## src/rtl/alu_pkg.sv

```systemverilog
// alu_pkg: shared constants for the alu_core execute-stage ALU.
//   - op-class encodings (OP_DP, OP_MEM, OP_BR, OP_SHIFT)
//   - data-processing opcodes carried in cmd[3:0] (CMD_AND..CMD_MVN)
//   - bit positions of the NZCV flags within the 4-bit flag register
//   - small opcode classification helpers used by the core
package alu_pkg;

  localparam logic [1:0] OP_DP    = 2'd0;
  localparam logic [1:0] OP_MEM   = 2'd1;
  localparam logic [1:0] OP_BR    = 2'd2;
  localparam logic [1:0] OP_SHIFT = 2'd3;

  localparam logic [3:0] CMD_AND = 4'h0;
  localparam logic [3:0] CMD_EOR = 4'h1;
  localparam logic [3:0] CMD_SUB = 4'h2;
  localparam logic [3:0] CMD_RSB = 4'h3;
  localparam logic [3:0] CMD_ADD = 4'h4;
  localparam logic [3:0] CMD_ADC = 4'h5;
  localparam logic [3:0] CMD_SBC = 4'h6;
  localparam logic [3:0] CMD_RSC = 4'h7;
  localparam logic [3:0] CMD_TST = 4'h8;
  localparam logic [3:0] CMD_TEQ = 4'h9;
  localparam logic [3:0] CMD_CMP = 4'hA;
  localparam logic [3:0] CMD_CMN = 4'hB;
  localparam logic [3:0] CMD_ORR = 4'hC;
  localparam logic [3:0] CMD_MOV = 4'hD;
  localparam logic [3:0] CMD_BIC = 4'hE;
  localparam logic [3:0] CMD_MVN = 4'hF;

  localparam int FLAG_N = 3;
  localparam int FLAG_Z = 2;
  localparam int FLAG_C = 1;
  localparam int FLAG_V = 0;

  // TST/TEQ/CMP/CMN occupy 8..B and only write flags.
  function automatic logic is_compare(input logic [3:0] opc);
    return (opc[3:2] == 2'b10);
  endfunction

  // Commands whose result comes from the adder (C/V taken from it).
  function automatic logic is_arith(input logic [3:0] opc);
    logic res;
    res = 1'b0;
    case (opc)
      CMD_SUB, CMD_RSB, CMD_ADD, CMD_ADC,
      CMD_SBC, CMD_RSC, CMD_CMP, CMD_CMN: res = 1'b1;
      default:                            res = 1'b0;
    endcase
    return res;
  endfunction

endpackage

```

## src/rtl/alu_adder.sv

```systemverilog
// alu_adder: combinational WIDTH-bit adder shared by the data-processing,
// memory-address and branch-target paths of alu_core.
// Ports:
//   a, b      operands
//   cin       carry in
//   invert_b  use ~b instead of b (subtract = a + ~b + 1)
//   sum       wrapped sum
//   cout      carry out of bit WIDTH-1 (no-borrow for subtraction)
//   ovf       signed overflow
module alu_adder #(
  parameter int WIDTH = 32
) (
  input  logic [WIDTH-1:0] a,
  input  logic [WIDTH-1:0] b,
  input  logic             cin,
  input  logic             invert_b,
  output logic [WIDTH-1:0] sum,
  output logic             cout,
  output logic             ovf
);

  logic [WIDTH-1:0] b_eff;
  logic [WIDTH:0]   full;

  always_comb begin
    b_eff = invert_b ? ~b : b;
    full  = {1'b0, a} + {1'b0, b_eff} + {{WIDTH{1'b0}}, cin};
    sum   = full[WIDTH-1:0];
    cout  = full[WIDTH];
    // Overflow: both addends share a sign that the sum does not.
    ovf   = (a[WIDTH-1] == b_eff[WIDTH-1]) && (sum[WIDTH-1] != a[WIDTH-1]);
  end

endmodule

```

## src/rtl/alu_core.sv

```systemverilog
// alu_core: registered ARM-style integer ALU, 1-cycle latency.
// Ports:
//   clk, rst_n     clock (rising edge), async active-low reset
//   in_valid       request strobe; A/B/op/cmd sampled when high
//   A, B           operands (Rn, Src2)
//   op             class: 0 data-proc, 1 mem address, 2 branch, 3 shift/reserved
//   cmd            cmd[3:0] opcode; cmd[5:4] ignored
//   result, flag   registered result and {N,Z,C,V}
//   out_valid      high one cycle after an accepted request
// Build option: define ALU_SHIFT_EN to turn op=3 into a shifter
// (B[4:0] amount, cmd[1:0] = LSL/LSR/ASR/ROR). Without it op=3 yields 0.
module alu_core
  import alu_pkg::*;
#(
  parameter int WIDTH = 32
) (
  input  logic             clk,
  input  logic             rst_n,
  input  logic             in_valid,
  input  logic [WIDTH-1:0] A,
  input  logic [WIDTH-1:0] B,
  input  logic [1:0]       op,
  input  logic [5:0]       cmd,
  output logic [WIDTH-1:0] result,
  output logic [3:0]       flag,
  output logic             out_valid
);

  logic [WIDTH-1:0] result_q, result_d;
  logic [3:0]       flag_q, flag_d;
  logic             out_valid_q, out_valid_d;

  logic [3:0]       opc;
  logic             c_in;
  logic [WIDTH-1:0] add_a, add_b, add_sum;
  logic             add_cin, add_inv, add_cout, add_ovf;
  logic [WIDTH-1:0] logic_res, dp_res;

  logic unused_cmd_hi;
  assign unused_cmd_hi = ^cmd[5:4];

  assign opc  = cmd[3:0];
  assign c_in = flag_q[FLAG_C];

  alu_adder #(.WIDTH(WIDTH)) u_adder (
    .a        (add_a),
    .b        (add_b),
    .cin      (add_cin),
    .invert_b (add_inv),
    .sum      (add_sum),
    .cout     (add_cout),
    .ovf      (add_ovf)
  );

  // Adder operand steering; reverse-subtracts swap A and B.
  always_comb begin
    add_a   = A;
    add_b   = B;
    add_cin = 1'b0;
    add_inv = 1'b0;
    case (op)
      OP_DP: begin
        case (opc)
          CMD_SUB, CMD_CMP: begin
            add_inv = 1'b1;
            add_cin = 1'b1;
          end
          CMD_RSB: begin
            add_a   = B;
            add_b   = A;
            add_inv = 1'b1;
            add_cin = 1'b1;
          end
          CMD_ADC: add_cin = c_in;
          CMD_SBC: begin
            add_inv = 1'b1;
            add_cin = c_in;
          end
          CMD_RSC: begin
            add_a   = B;
            add_b   = A;
            add_inv = 1'b1;
            add_cin = c_in;
          end
          default: ;
        endcase
      end
      OP_MEM: begin
        // cmd[3] is the U (up) bit: clear means subtract the offset.
        if (!cmd[3]) begin
          add_inv = 1'b1;
          add_cin = 1'b1;
        end
      end
      default: ;
    endcase
  end

  always_comb begin
    logic_res = '0;
    case (opc)
      CMD_AND, CMD_TST: logic_res = A & B;
      CMD_EOR, CMD_TEQ: logic_res = A ^ B;
      CMD_ORR:          logic_res = A | B;
      CMD_MOV:          logic_res = B;
      CMD_BIC:          logic_res = A & ~B;
      CMD_MVN:          logic_res = ~B;
      default:          logic_res = '0;
    endcase
    dp_res = is_arith(opc) ? add_sum : logic_res;
  end

`ifdef ALU_SHIFT_EN
  logic [4:0]              sh_amt;
  logic [WIDTH:0]          lsl_w;
  logic [WIDTH:0]          lsr_w;
  logic signed [WIDTH:0]   asr_w;
  logic [WIDTH-1:0]        ror_w;
  logic [WIDTH-1:0]        sh_res;
  logic                    sh_c;

  // One extra bit beyond the word catches the last bit shifted out.
  always_comb begin
    sh_amt = B[4:0];
    lsl_w  = {1'b0, A} << sh_amt;
    lsr_w  = {A, 1'b0} >> sh_amt;
    asr_w  = $signed({A, 1'b0}) >>> sh_amt;
    ror_w  = (A >> sh_amt) | (A << (WIDTH - int'(sh_amt)));
    sh_res = A;
    sh_c   = c_in;
    if (sh_amt != 5'd0) begin
      case (cmd[1:0])
        2'd0: begin
          sh_res = lsl_w[WIDTH-1:0];
          sh_c   = lsl_w[WIDTH];
        end
        2'd1: begin
          sh_res = lsr_w[WIDTH:1];
          sh_c   = lsr_w[0];
        end
        2'd2: begin
          sh_res = asr_w[WIDTH:1];
          sh_c   = asr_w[0];
        end
        default: begin
          sh_res = ror_w;
          sh_c   = ror_w[WIDTH-1];
        end
      endcase
    end
  end
`endif

  always_comb begin
    result_d    = result_q;
    flag_d      = flag_q;
    out_valid_d = in_valid;
    if (in_valid) begin
      case (op)
        OP_DP: begin
          if (!is_compare(opc)) result_d = dp_res;
          flag_d[FLAG_N] = dp_res[WIDTH-1];
          flag_d[FLAG_Z] = (dp_res == '0);
          if (is_arith(opc)) begin
            flag_d[FLAG_C] = add_cout;
            flag_d[FLAG_V] = add_ovf;
          end else begin
            flag_d[FLAG_C] = 1'b0;
          end
        end
        OP_MEM, OP_BR: result_d = add_sum;
        default: begin
`ifdef ALU_SHIFT_EN
          result_d       = sh_res;
          flag_d[FLAG_N] = sh_res[WIDTH-1];
          flag_d[FLAG_Z] = (sh_res == '0);
          flag_d[FLAG_C] = sh_c;
`else
          result_d = '0;
`endif
        end
      endcase
    end
  end

  always_ff @(posedge clk or negedge rst_n) begin
    if (!rst_n) begin
      result_q    <= '0;
      flag_q      <= 4'b0000;
      out_valid_q <= 1'b0;
    end else begin
      result_q    <= result_d;
      flag_q      <= flag_d;
      out_valid_q <= out_valid_d;
    end
  end

  assign result    = result_q;
  assign flag      = flag_q;
  assign out_valid = out_valid_q;

endmodule

```

## config.mk

```make
export PLATFORM = ihp-sg13g2
export DESIGN_NAME = alu_core
export DESIGN_NICKNAME = d
export VERILOG_FILES = /design/src/rtl/alu_pkg.sv /design/src/rtl/alu_adder.sv /design/src/rtl/alu_core.sv
export SDC_FILE = /design/constraint.sdc
export NUM_CORES = 1
export LEC_CHECK = 0
export CORE_AREA = 35 35 232 186
export CTS_BUF_LIST = sg13g2_buf_4 sg13g2_buf_8 sg13g2_buf_16
export DETAILED_ROUTE_END_ITERATION = 12
export DIE_AREA = 0 0 267 221
export DONT_BUFFER_PORTS = 1
export GPL_TIMING_DRIVEN = 1
export PLACE_DENSITY = 0.73
export SKIP_LAST_GASP = 1
export SYNTH_ARGS = -nofsm -noshare
export SYNTH_HDL_FRONTEND = slang
export SYNTH_HIERARCHICAL = 1
export SYNTH_SLANG_ARGS = --single-unit
```

## constraint.sdc

```tcl
create_clock -name clk -period 4 [get_ports clk]
set_input_delay 0.4 -clock clk [delete_from_list [all_inputs] [get_ports clk]]
set_output_delay 0.4 -clock clk [all_outputs]
set_load 0.1 [all_outputs]
```

== After elaboration in Yosys (flattened, before gate mapping) ==
Memory sizes are Yosys's and may differ from the RTL's.
Index checks and enable logic that the tools add are counted.

* Bits in read-only memories: 32
* Bits in registers: 37
* Output and inout port bits: 37
* Word-level logic and storage cells: 64
* Memories: 2

* Equality and inequality tests: 19
* Add/subtract/negate cells: 2
* Mux-type cells: 17
* Bitwise logic cells: 6
* Reductions and logical operators: 14

{| class="wikitable"
|+ Memories
! name !! depth !! bits a word !! rd ports !! clocked after Yosys merged registers in !! wr ports !! line !! source
|-
| (no name shown) || 16 || 1 || 1 || 0 || 0 || alu_pkg.sv:44 || <nowiki>case (opc)</nowiki>
|-
| (no name shown) || 16 || 1 || 1 || 0 || 0 || alu_pkg.sv:44 ||
|}

{| class="wikitable"
|+ Operator list
! cell !! count
|-
| 32-bit two-way mux || 7
|-
| 32-bit case mux with 6 select lines || 1
|-
| 32-bit AND || 2
|-
| 32-bit inverter || 2
|-
| 32-bit case mux with 2 select lines || 1
|-
| 32-bit by 32-bit adder with 33-bit output || 1
|-
| 33-bit by 1-bit adder with 33-bit output || 1
|-
| 32-bit logical NOT || 1
|-
| 32-bit OR || 1
|-
| 32-bit bitwise XOR || 1
|-
| 4-bit == test (second input constant) || 7
|-
| 4-bit by 3-bit == test with 1-bit output (second input constant) || 3
|-
| 4-bit by 2-bit == test with 1-bit output (second input constant) || 2
|-
| 2-bit OR reduction || 4
|-
| 1-bit case mux with 2 select lines || 3
|-
| 3-bit OR reduction || 2
|-
| 1-bit two-way mux || 5
|-
| 5-bit OR reduction || 1
|-
| 2-bit == test (second input constant) || 2
|-
| 4-bit by 1-bit == test with 1-bit output (second input constant) || 1
|-
| 4-bit logical NOT || 1
|-
| 2-bit AND reduction || 2
|-
| 3-bit AND reduction || 1
|-
| 2-bit by 1-bit == test with 1-bit output (second input constant) || 1
|-
| 5 further kinds || 5
|}

== Depth between registers and ports, before layout ==
Gate-level depths: netlist of run 1.

* Depth after elaboration: 11
* Mapped depth: 28

== Hierarchy ==
Netlist of run 1, hierarchy kept.

{| class="wikitable"
|+ Modules (own cells, without submodules)
! module !! cells each !! instances !! seq. area each (µm²) !! area an instance (µm²)
|-
| alu_core || 679 || 1 || 1812.6 || 8998.7
|-
| alu_adder || 677 || 1 || 0.0 || 6697.8
|}

== Worst setup path after synthesis of run 1 ==
OpenSTA, ideal clock, no wires.

* Path type: input port to flip-flop
* From: input cmd[0]
* To: register flag_q[2], in the netlist flag[2]
* Path buffers: 7
* Data arrival time: 3.502 ns
* Setup slack: 0.368 ns
* Data required time: 3.871 ns
* Stages on the path: 26
* Cells stage by stage: buf_2 buf_8 buf_2 and4_1 buf_1 buf_4 buf_2 mux2_1 buf_4 xnor2_1 or3_1 nand2_1 a21oi_1 o21ai_1 a221oi_1 and4_1 nor3_1 nor4_1 o21ai_1 xnor2_1 a22oi_1 a21oi_1 a21oi_1 and4_1 nand4_1 o21ai_1

* Word-level cells in the longest chain between the ends: 10
* Elaborated cells on any way between the ends: 36

{| class="wikitable"
|+ Ends and longest elaborated chain
! what !! line !! source
|-
| start: declaration || alu_core.sv:23 || <nowiki>input logic [5:0] cmd,</nowiki>
|-
| 4-bit by 3-bit == test with 1-bit output or 4-bit by 2-bit == test with 1-bit output (tied branches) || alu_core.sv:63 || <nowiki>case (opc)</nowiki>
|-
| 2-bit OR reduction (no source line) * || -- ||
|-
| 32-bit two-way mux * || alu_core.sv:63 ||
|-
| 32-bit two-way mux * || alu_core.sv:61 || <nowiki>case (op)</nowiki>
|-
| net add_b[12] || alu_core.sv:35 || <nowiki>logic [WIDTH-1:0] add_a, add_b, add_sum;</nowiki>
|-
| 32-bit inverter || alu_adder.sv:26 || <nowiki>b_eff = invert_b ? ~b : b;</nowiki>
|-
| 32-bit two-way mux * || alu_adder.sv:26 ||
|-
| 32-bit by 32-bit adder with 33-bit output * || alu_adder.sv:27 || <nowiki>full = {1'b0, a} + {1'b0, b_eff} + {{WIDTH{1'b0}}, cin};</nowiki>
|-
| 33-bit by 1-bit adder with 33-bit output * || alu_adder.sv:27 ||
|-
| net add_sum[29] || alu_core.sv:35 ||
|-
| 32-bit two-way mux * || alu_core.sv:110 || <nowiki>dp_res = is_arith(opc) ? add_sum : logic_res;</nowiki>
|-
| 32-bit logical NOT * || alu_core.sv:163 || <nowiki>flag_d[FLAG_Z] = (dp_res == '0);</nowiki>
|-
| end signal: assignment || alu_core.sv:193 || <nowiki>flag_q <= flag_d;</nowiki>
|-
| end: declaration || alu_core.sv:30 || <nowiki>logic [3:0] flag_q, flag_d;</nowiki>
|}

The timed path passes the listed nets; every way through them passes the cells marked *.
A chain may end at the register's enable or synchronous reset.

== Worst setup path after layout of run 1 ==
* From: input op[0]
* To: register flag_q[2], in the netlist flag[2]

* Elaborated cells on any way between the ends: 13

{| class="wikitable"
|+ RTL lines
! what !! line !! source
|-
| start: declaration || alu_core.sv:22 || <nowiki>input logic [1:0] op,</nowiki>
|-
| 2-bit by 1-bit == test with 1-bit output or 2-bit logical NOT (tied branches) || alu_core.sv:61 ||
|-
| 1-bit case mux with 2 select lines * || alu_core.sv:61 ||
|-
| net add_inv || alu_core.sv:36 || <nowiki>logic add_cin, add_inv, add_cout, add_ovf;</nowiki>
|-
| 32-bit two-way mux * || alu_adder.sv:26 ||
|-
| 32-bit by 32-bit adder with 33-bit output * || alu_adder.sv:27 ||
|-
| 33-bit by 1-bit adder with 33-bit output * || alu_adder.sv:27 ||
|-
| net add_sum[30] || alu_core.sv:35 ||
|-
| 32-bit two-way mux * || alu_core.sv:110 ||
|-
| 32-bit logical NOT * || alu_core.sv:163 ||
|}

Marked as above.

==> impl_metrics.ini, run 1 <==
[outcome]
status = finished clean

[synthesis]
yosysUniqueCellTypes = 35
yosysWarnings = 4
ys.flop_type = dfrbpq_1
ys_ff_latch = 37
synth_fp_nets = 1431
ys_seq_area_share_pct = 11.55
syn_area_per_cell_um2 = 11.58
syn_inst = 1356
synth_area_um2 = 15700

[sta]
setup_viol = 0
fmax_mhz = 266.1
fin_setup_tns_ns = 0
timing.hold.ws_ns = 0.2620
min_period_over_period_pct = 93.96
drv_fanout = 0
min_period_ns = 3.758
slew_headroom_pct = 81.27
skew_ns = 0.001653
slew_violations = 0
tightest_slew_ns = 0.4696
hold_violations = 0

[power]
clock_power_share_pct = 13.0
cellLeakagePower_uw = 0.8954
internal-power_uw = 1135
max-vdd-ir-drop_mv = 3.289
comb_power_share_pct = 42.0
p_sw_uw = 912.6
swShare_pct = 44.56
seqPwrFrac_pct = 45.0
powerDensity_nw_per_um2 = 131.3

[finish]
seq_area_um2 = 1813
multi_input_comb_area_um2 = 12170
final_cell_mix = o21ai_1 (160), buf_1 (123), mux2_1 (103)
syn_to_final_growth_pct = -0.6472
layout-drive-gt1-share_pct = 3.015
nNetsFinal = 1434
nFillCells = 1773
layout_commonest_cell = o21ai_1
fin_area_um2 = 15600
n_antenna_cell = 0

[setup_path]
crit_type = in -> reg
critPathMaxFanout = 14
cp-start-kind = primary input
r2r_cells = 23
crit_arrival_ns = 3.79
worstPathRequired_ns = 4.03
end_kind = flip-flop

[grt]
grt_max_degree = 66
track_usage_pct = 8.529
grt_pass1_vias = 9005
antenna_found_initial = 0
overflow = 0
grt_pass1_wl_um = 60850

[clock_network]
numCtsBuffers = 9
cts.path.max_buffers = 2
cts_hold_buf = 0
clock_latency_ns = 0.17
clkTransAtPathRegs_ns = 0.03
htree_levels = 3
cts.sinks = 37
cts_tree = built
ctsRootBufferMaster = buf_8

[floorplan]
rows = 39
nWellTaps = 0
core_um2 = 29010
die_h_um = 221
ios = 112
initial_core_util_pct = 54.12
die_w_um = 267
dieArea_um2 = 59010

[placement]
port_buffers = 0
placed_area_um2 = 15310
gp_congestion = 0.5339
dp.final_hpwl_um = 33610

[route]
drc = 0
drt-total-wl_um = 40660
vias = 9853
first_pass_iters = 5
wire_per_inst_um = 29.90
ant_nets = 0
first_iter_violations = 721
vias_per_cell = 7.245

[flow_run]
maxCapViolations = 0

[worst_hold_path]
whs_path_depth = 0
hp-class = in -> reg
## worst max-delay path: stages
cell	delay, ns
inv_1	0.10
nand3_1	0.13
a221oi_1	0.26
buf_8	0.16
buf_2	0.13
buf_1	0.21
xor2_1	0.21
nor2_1	0.07
a21oi_1	0.09
nand4_1	0.13
nand4_1	0.08
buf_4	0.11
nor2_1	0.04
o21ai_1	0.26
nand2_1	0.11
a221oi_1	0.19
nor3_1	0.09
xnor2_1	0.18
nand2b_1	0.09
o21ai_1	0.06
a221oi_1	0.16
o21ai_1	0.13
nor3_2	0.14
nand4_1	0.14
o21ai_1	0.11
## worst paths after layout
path	from	end	slack, ns
max	op[0]	flag[2]	0.24
min	in_valid	out_valid	0.26
max reg2reg	flag[1]	flag[2]	0.53
min reg2reg	result[1]	result[1]	0.57
max in group asynchronous	rst_n	result[10]	3.63
min in group asynchronous	rst_n	result[27]	0.33
## metal layers
layer / track usage (%) / part of all wire, % / vias to the layer above / wire length [µm]
Metal4: 0.1743 / 6.6 / 18 / 2670
Metal3: 13.53 / 44 / 501 / 17750
Metal1: - / - / 4800 / -
Metal5: 0.1206 / 0.61 / - / 249
Metal2: 21.12 / 49 / 4534 / 19990
## sequential cells by signal (all words and copies together), names as in the netlist
name       flops
flag           4
out_valid      1
result        32
## synthesized netlist by cell type (14+ instances only)
| library cell | n | area share, % |
|---|---|---|
| a21oi_1 | 85 | 4.9 |
| a221oi_1 | 38 | 3.5 |
| a22oi_1 | 91 | 6.3 |
| and2_1 | 23 | 1.3 |
| and3_1 | 21 | 1.7 |
| buf_1 | 80 | 3.7 |
| buf_2 | 43 | 2.5 |
| buf_4 | 16 | 1.5 |
| dfrbpq_1 | 37 | 12 |
| inv_1 | 39 | 1.4 |
| mux2_1 | 103 | 12 |
| nand2_1 | 100 | 4.6 |
| nand2b_1 | 66 | 3.8 |
| nand3_1 | 54 | 3.1 |
| nand4_1 | 14 | 0.97 |
| nor2_1 | 60 | 2.8 |
| nor2b_1 | 64 | 3.7 |
| nor3_1 | 37 | 2.1 |
| nor4_1 | 19 | 1.3 |
| o21ai_1 | 160 | 9.2 |
| or2_1 | 40 | 2.3 |
| xnor2_1 | 77 | 7.1 |
| xor2_1 | 38 | 3.5 |
## timing repair
action                                 CTS  global route
setup endpoints to repair                0             2
gates resized for setup                  0             2
endpoints found under the hold margin    0             0
setup buffers                            0             6
## kinds of logic after synthesis
family | Yosys count | share of synthesized area [%]
muxes | 103 | 11.91
and+or+nand+nor | 522 | 29.88
buffers and inverters | 192 | 11.00
AOI/OAI and AO/OA | 387 | 25.03
xor gates and xnor gates | 115 | 10.63
DFF | 37 | 11.55
## metrics by stage
stage / worst slack, ns / instances / power (µW) / utilization (%)
2_1_floorplan: 0.3683 / 1356 / 1593 / -
3_3_place_gp: 0.1495 / 1342 / 1743 / 52.76
3_5_place_dp: 0.01563 / 1342 / 1766 / 52.76
4_1_cts: 0.1742 / 1354 / 2035 / 53.55
5_1_grt: -0.001830 / 1360 / 2155 / 53.76
6_report: 0.2416 / 1360 / 2048 / 53.76
## power by group through the flow
stage          registers [µW]  clock network, µW  logic, µW
6_report                  921                266        861
5_1_grt                   933                284        939
4_1_cts                   928                268        839
3_5_place_dp              931                  0        835
3_3_place_gp              931                  0        812
2_1_floorplan             907                  0        686
## final cells by class
type                       instances  area share (%)
timing repair buffer             141           7.340
sequential                        37           11.62
multi-input combinational       1127           78.00
clock buffer                       9           1.361
clock inverter                     3          0.1047
inverter                          43           1.570
Note: power is estimated with default switching activity, not from simulation.
==> run 2: changes to the inputs <==
--- a/config.mk
+++ b/config.mk
@@ -12,6 +12,7 @@
 export DONT_BUFFER_PORTS = 1
 export GPL_TIMING_DRIVEN = 1
 export PLACE_DENSITY = 0.73
+export SETUP_SLACK_MARGIN = 0.4
 export SKIP_LAST_GASP = 1
 export SYNTH_ARGS = -nofsm -noshare
 export SYNTH_HDL_FRONTEND = slang
==> run 2 against run 1 <==
- fmax is 3.7% higher
- die area stayed put
- clock power is 2% higher
- non-clock buffer count is 43 higher
==> impl_metrics.ini, run 2 (synthesis gave the netlist of run 1 again) <==
[outcome]
status = finished clean

[finish]
multi_input_comb_area_um2 = 12290
seq_area_um2 = 1813
largest_register_ffs = 32
final_cell_mix = o21ai_1 (160), buf_1 (147), nand2_1 (99)
nNetsFinal = 1477
syn_to_final_growth_pct = 2.970
nFillCells = 1742
fin_area_um2 = 16170
layout-drive-gt1-share_pct = 6.629
n_antenna_cell = 0
final_cells = 1403
layout_commonest_cell = o21ai_1

[sta]
fin_setup_tns_ns = 0
min_period_over_period_pct = 90.58
setup_viol = 0
rsz0062_at_grt = true
drv_fanout = 0
worst_slack_ns = 0.3767
fmax_mhz = 276.0
tightest_slew_ns = 0.4877
skew_ns = 0.003331
slew_headroom_pct = 80.55
min_period_ns = 3.623
hold_violations = 0
slew_violations = 0

[power]
max-vdd-ir-drop_mv = 3.463
cellLeakagePower_uw = 0.8687
internal-power_uw = 1165
clock_power_share_pct = 12.9
seqPwrFrac_pct = 43.8
comb_power_share_pct = 43.3
swShare_pct = 44.64
powerDensity_nw_per_um2 = 130.3
p_sw_uw = 940.1

[setup_path]
r2r_slack_ns = 0.64
worstPathRequired_ns = 4.03
r2r_cells = 22
critPathMaxFanout = 14
crit_type = in -> reg
end_kind = flip-flop
cp-start-kind = primary input
crit_arrival_ns = 3.66
reg2reg_from = flag[1]
regToRegEndpoint = flag[2]

[floorplan]
initial_core_util_pct = 54.12
die_h_um = 221
core_um2 = 29010
nWellTaps = 0
rows = 39
ios = 112
dieArea_um2 = 59010
die_w_um = 267

[route]
drt-total-wl_um = 41900
drc = 0
metal3_length_um = 17980
ant_nets = 0
vias = 10080
wl_metal2_um = 21510
metal4_wirelength_um = 2381
first_iter_violations = 723
vias_per_cell = 7.187
first_pass_iters = 5
wire_per_inst_um = 29.86

[flow_run]
maxCapViolations = 0

[worst_hold_path]
whs_path_depth = 0
hold-path-endpoint = out_valid
hold_start = in_valid
hp-class = in -> reg

[grt]
grt_pass1_wl_um = 62380
grt_pass1_vias = 9122
grt_max_degree = 66
track_usage_pct = 8.739
overflow = 0
antenna_found_initial = 0

[clock_network]
numCtsBuffers = 9
ctsRootBufferMaster = buf_8
cts.path.max_buffers = 2
cts_tree = built
htree_levels = 3
cts.sinks = 37
clock_latency_ns = 0.17
clkTransAtPathRegs_ns = 0.03

[placement]
placed_area_um2 = 15350
port_buffers = 0
gp_congestion = 0.5262
placedCellCount = 1343
dp.final_hpwl_um = 33750
dpl_worst_slack_ns = -0.06694
## run 2: cell types whose count changed in the layout (fill, tap and decap cells not counted), sizes merged
cell  delta
buf     +43
## run 2: metrics by stage
step	util [%]	hold WS, ns	power [µW]
6_report	55.72	0.2582	2106
5_1_grt	55.72	0.2386	2208
4_1_cts	54.73	0.2489	2064
3_5_place_dp	52.90	0.4336	1768
3_3_place_gp	52.87	0.4336	1744
2_1_floorplan	-	0.4322	1594
## run 2: worst max path at each step
| stage | to | cells past startpoint | start |
|---|---|---|---|
| after floorplan | flag[2] | 27 | cmd[0] |
| after global placement | flag[2] | 23 | op[0] |
| after detailed placement | flag[2] | 24 | op[0] |
| after CTS | flag[2] | 26 | op[0] |
| after global routing | result[30] | 26 | cmd[2] |
| final | flag[2] | 24 | op[0] |
## run 2: cell type report
type / count / area share (%)
Inverter: 43 / 1.526
Clock buffer: 9 / 1.313
Multi-Input combinational cell: 1127 / 76.03
Sequential cell: 37 / 11.21
Timing Repair Buffer: 184 / 9.820
Clock inverter: 3 / 0.1010
## run 2: per-layer routing
layer	vias up	global-route usage (%)	share of wire [%]
Metal5	-	0	0.067
Metal4	9	0.2614	5.7
Metal3	479	13.52	43
Metal2	4691	22.16	51
Metal1	4905	-	-
## run 2: worst max-delay path: stages
cell and delay [ns]:
nor2_2 0.05, and4_2 0.22, buf_8 0.11, buf_16 0.08
mux2_2 0.21, buf_1 0.11, a21oi_1 0.09, o21ai_1 0.06
nand2b_1 0.13, a221oi_1 0.17, o21ai_1 0.15, o21ai_1 0.12
buf_2 0.12, and4_2 0.24, nor4_2 0.06, nor4_2 0.17
o21ai_1 0.11, xnor2_1 0.20, a22oi_1 0.14, a21oi_1 0.11
a21oi_2 0.10, and4_1 0.19, nand4_1 0.18, o21ai_1 0.14
## run 2: timing repair
action | 4_1_cts | 5_1_grt
endpoints found under the hold margin | 0 | 0
setup buffers | 31 | 17
endpoints found under the setup margin | 4 | 8
hold buffers | 0 | 0
pin swaps | 25 | 41
resized for setup | 24 | 34
## run 2: power by group through the flow
stage | combinational (µW) | clock, µW | sequential, µW
global placement | 815 | 0 | 929
floorplan | 687 | 0 | 907
detailed placement | 838 | 0 | 930
global route | 988 | 288 | 931
CTS | 865 | 272 | 927
finish | 912 | 272 | 922
==> run 3: changes to the inputs <==
--- a/config.mk
+++ b/config.mk
@@ -5,13 +5,14 @@
 export SDC_FILE = /design/constraint.sdc
 export NUM_CORES = 1
 export LEC_CHECK = 0
-export CORE_AREA = 35 35 232 186
+export ABC_AREA = 1
+export CORE_AREA = 35 35 201 163
 export CTS_BUF_LIST = sg13g2_buf_4 sg13g2_buf_8 sg13g2_buf_16
 export DETAILED_ROUTE_END_ITERATION = 12
-export DIE_AREA = 0 0 267 221
+export DIE_AREA = 0 0 236 198
 export DONT_BUFFER_PORTS = 1
 export GPL_TIMING_DRIVEN = 1
-export PLACE_DENSITY = 0.73
+export PLACE_DENSITY = 0.74
 export SETUP_SLACK_MARGIN = 0.4
 export SKIP_LAST_GASP = 1
 export SYNTH_ARGS = -nofsm -noshare
==> run 3 against run 2 <==
- global-route usage decreased by 0.66 points
- first-iteration DRC count decreased by 26%
- wire length decreased by 28%
- flip-flop and latch count unchanged
- setup slack improved by 0.039 ns
- sequential power increased by 2.2%
- synthesized cell count decreased by 16%
- count of clock-buffer cells in the layout unchanged
- fmax increased by 1.1%
- highest routed layer unchanged
- worst hold slack improved by 0.00079 ns
- clock power increased by 7%
- final cell count decreased by 14%
- largest power group unchanged
==> impl_metrics.ini, run 3 <==
[outcome]
status = finished clean

[sta]
fin_setup_tns_ns = 0
rsz0062_at_grt = true
setup_viol = 0
slew_headroom_pct = 81.22
tightest_slew_ns = 0.4710
slew_violations = 0
min_period_over_period_pct = 89.60
fmax_mhz = 279.0
drv_fanout = 0
hold_violations = 0
min_period_ns = 3.584
skew_ns = 0.005425

[power]
finalPower_uw = 1935
cellLeakagePower_uw = 0.5848
max-vdd-ir-drop_mv = 3.088
powerDensity_nw_per_um2 = 163.5

[setup_path]
slowest_delay_ns = 0.18
crit_type = in -> reg
crit_family = simple AND/OR/NAND/NOR gates
crit_buf_inv = 1
cp-start-kind = primary input
regToRegEndpoint = flag[2]
r2r_slack_ns = 0.95
end_kind = flip-flop
worstPathRequired_ns = 4.05
crit_arrival_ns = 3.64
critPathMaxFanout = 16
reg2reg_from = flag[1]
r2r_cells = 42
crit_path_top_delay_cell = xnor2_1
cpMostUsedCell = nand2_2

[clock_network]
clock_latency_ns = 0.18
cts_tree = built
htree_levels = 3
cts.sinks = 37
cts.path.max_buffers = 2
numCtsBuffers = 9
clkTransAtPathRegs_ns = 0.03
ctsRootBufferMaster = buf_8

[synthesis]
synth_comb_area_leader = simple AND/OR/NAND/NOR gates
ys_seq_area_share_pct = 16.19
syn_inst = 1134
syn_area_per_cell_um2 = 9.874
synthXorXnorAreaFrac_pct = 8.039
ys_top_cells_by_area = nand2_1 (19%), dfrbpq_1 (16%), o21ai_1 (11%)
yosysUniqueCellTypes = 31
yosys.area.top_type_share_pct = 18.61
yosys.area_share.simple_pct = 38.85
synth_commonest_cells = nand2_1 (287), inv_1 (158), o21ai_1 (136)
ys.flop_type = dfrbpq_1
synth_top_area_cell = nand2_1
yosysMostFrequentCell = nand2_1
yosysWarnings = 4
synth_area_um2 = 11200
synth-compound-area-share_pct = 23.26
ys_ff_latch = 37
synth_mux_area_share_pct = 0.1621
synth_fp_nets = 1209

[finish]
layout_commonest_cell = nand2_1
n_antenna_cell = 0
layout-drive-gt1-share_pct = 10.14
syn_to_final_growth_pct = 5.704
nFillCells = 1292
final_cell_mix = nand2_1 (270), inv_1 (161), o21ai_1 (136)
largest_register_ffs = 32
nNetsFinal = 1287
final_util_pct = 57.29
fin_area_um2 = 11840
seq_area_um2 = 1813
multi_input_comb_area_um2 = 7983

[route]
drt-total-wl_um = 30030
first_pass_iters = 5
wl_metal2_um = 14210
drc = 0
vias_per_cell = 6.075
ant_nets = 0
wire_per_inst_um = 24.75
metal4_wirelength_um = 1568
vias = 7369
metal3_length_um = 14220
first_iter_violations = 533

[placement]
gp_congestion = 0.5324
port_buffers = 0
dp.final_hpwl_um = 24620
placed_area_um2 = 11200

[grt]
grt_pass1_wl_um = 44090
overflow = 0
grt_max_degree = 38
grt_pass1_vias = 6704
track_usage_pct = 8.080
antenna_found_initial = 0

[flow_run]
maxCapViolations = 0

[floorplan]
die_h_um = 198
die_w_um = 236
ios = 112
core_um2 = 20660
rows = 33
initial_core_util_pct = 54.20
nWellTaps = 0
dieArea_um2 = 46730

[worst_hold_path]
hp-class = in -> reg
whs_path_depth = 0
hold_start = in_valid
hold-path-endpoint = out_valid
-- run 3: what timing repair did --
action	4_1_cts	5_1_grt
resized for setup	1	37
hold buffers	0	0
setup endpoints to repair	1	9
pin swaps	0	25
endpoints found under the hold margin	0	0
setup buffers	1	36
-- run 3: power breakdown --
group	total, µW	internal [µW]	switching, µW
registers	942	614	328
clock network	291	168	123
logic	701	278	423
total	1930	1060	874
-- run 3: worst max path at each step --
stage | endpoint | cells after the start | startpoint | slack [ns]
floorplan | flag[2] | 44 | cmd[0] | 0.58
global placement | flag[2] | 37 | op[0] | 0.26
detailed placement | flag[2] | 44 | op[0] | 0.17
CTS | flag[2] | 43 | cmd[0] | 0.40
global route | flag[2] | 46 | cmd[0] | 0.20
finish | flag[2] | 46 | cmd[0] | 0.42
-- run 3: cell type report --
class | instances | share of cell area [%]
clock inverter | 3 | 0.1380
clock buffer | 9 | 1.794
timing repair buffer | 120 | 7.604
inverter | 164 | 7.696
sequential | 37 | 15.32
multi-input combinational | 880 | 67.45
-- run 3: cells by family (layout without fill, tap and decap cells) --
family,Yosys count,in the layout
buffers and inverters,217,296
AO/OA/AOI/OAI,270,270
AND/OR/NAND/NOR,547,547
flip-flops,37,37
XOR/XNOR,62,62
multiplexers,1,1
-- run 3: per-layer routing --
metal   part of all wire (%)  global-route usage, %
Metal4                   5.2                 0.1848
Metal5                 0.097                      0
Metal3                    47                  14.21
Metal2                    47                  18.31
-- run 3: worst register-to-register path, delay by kind of cell (launching register included) --
kind	cells	stage delay, ns
buf+inv	1	0.08
simple gates	36	2.21
flops	1	0.20
compound gates	4	0.34
xor+xnor	1	0.11
-- run 3: stage by stage --
stage / cells / hold WS, ns / worst slack, ns
5_1_grt: 1213 / 0.2342 / 0.2029
3_5_place_dp: 1164 / 0.4342 / 0.1651
3_3_place_gp: 1164 / 0.4343 / 0.2643
2_1_floorplan: 1134 / 0.4322 / 0.5777
6_report: 1213 / 0.2590 / 0.4160
4_1_cts: 1177 / 0.2439 / 0.4036
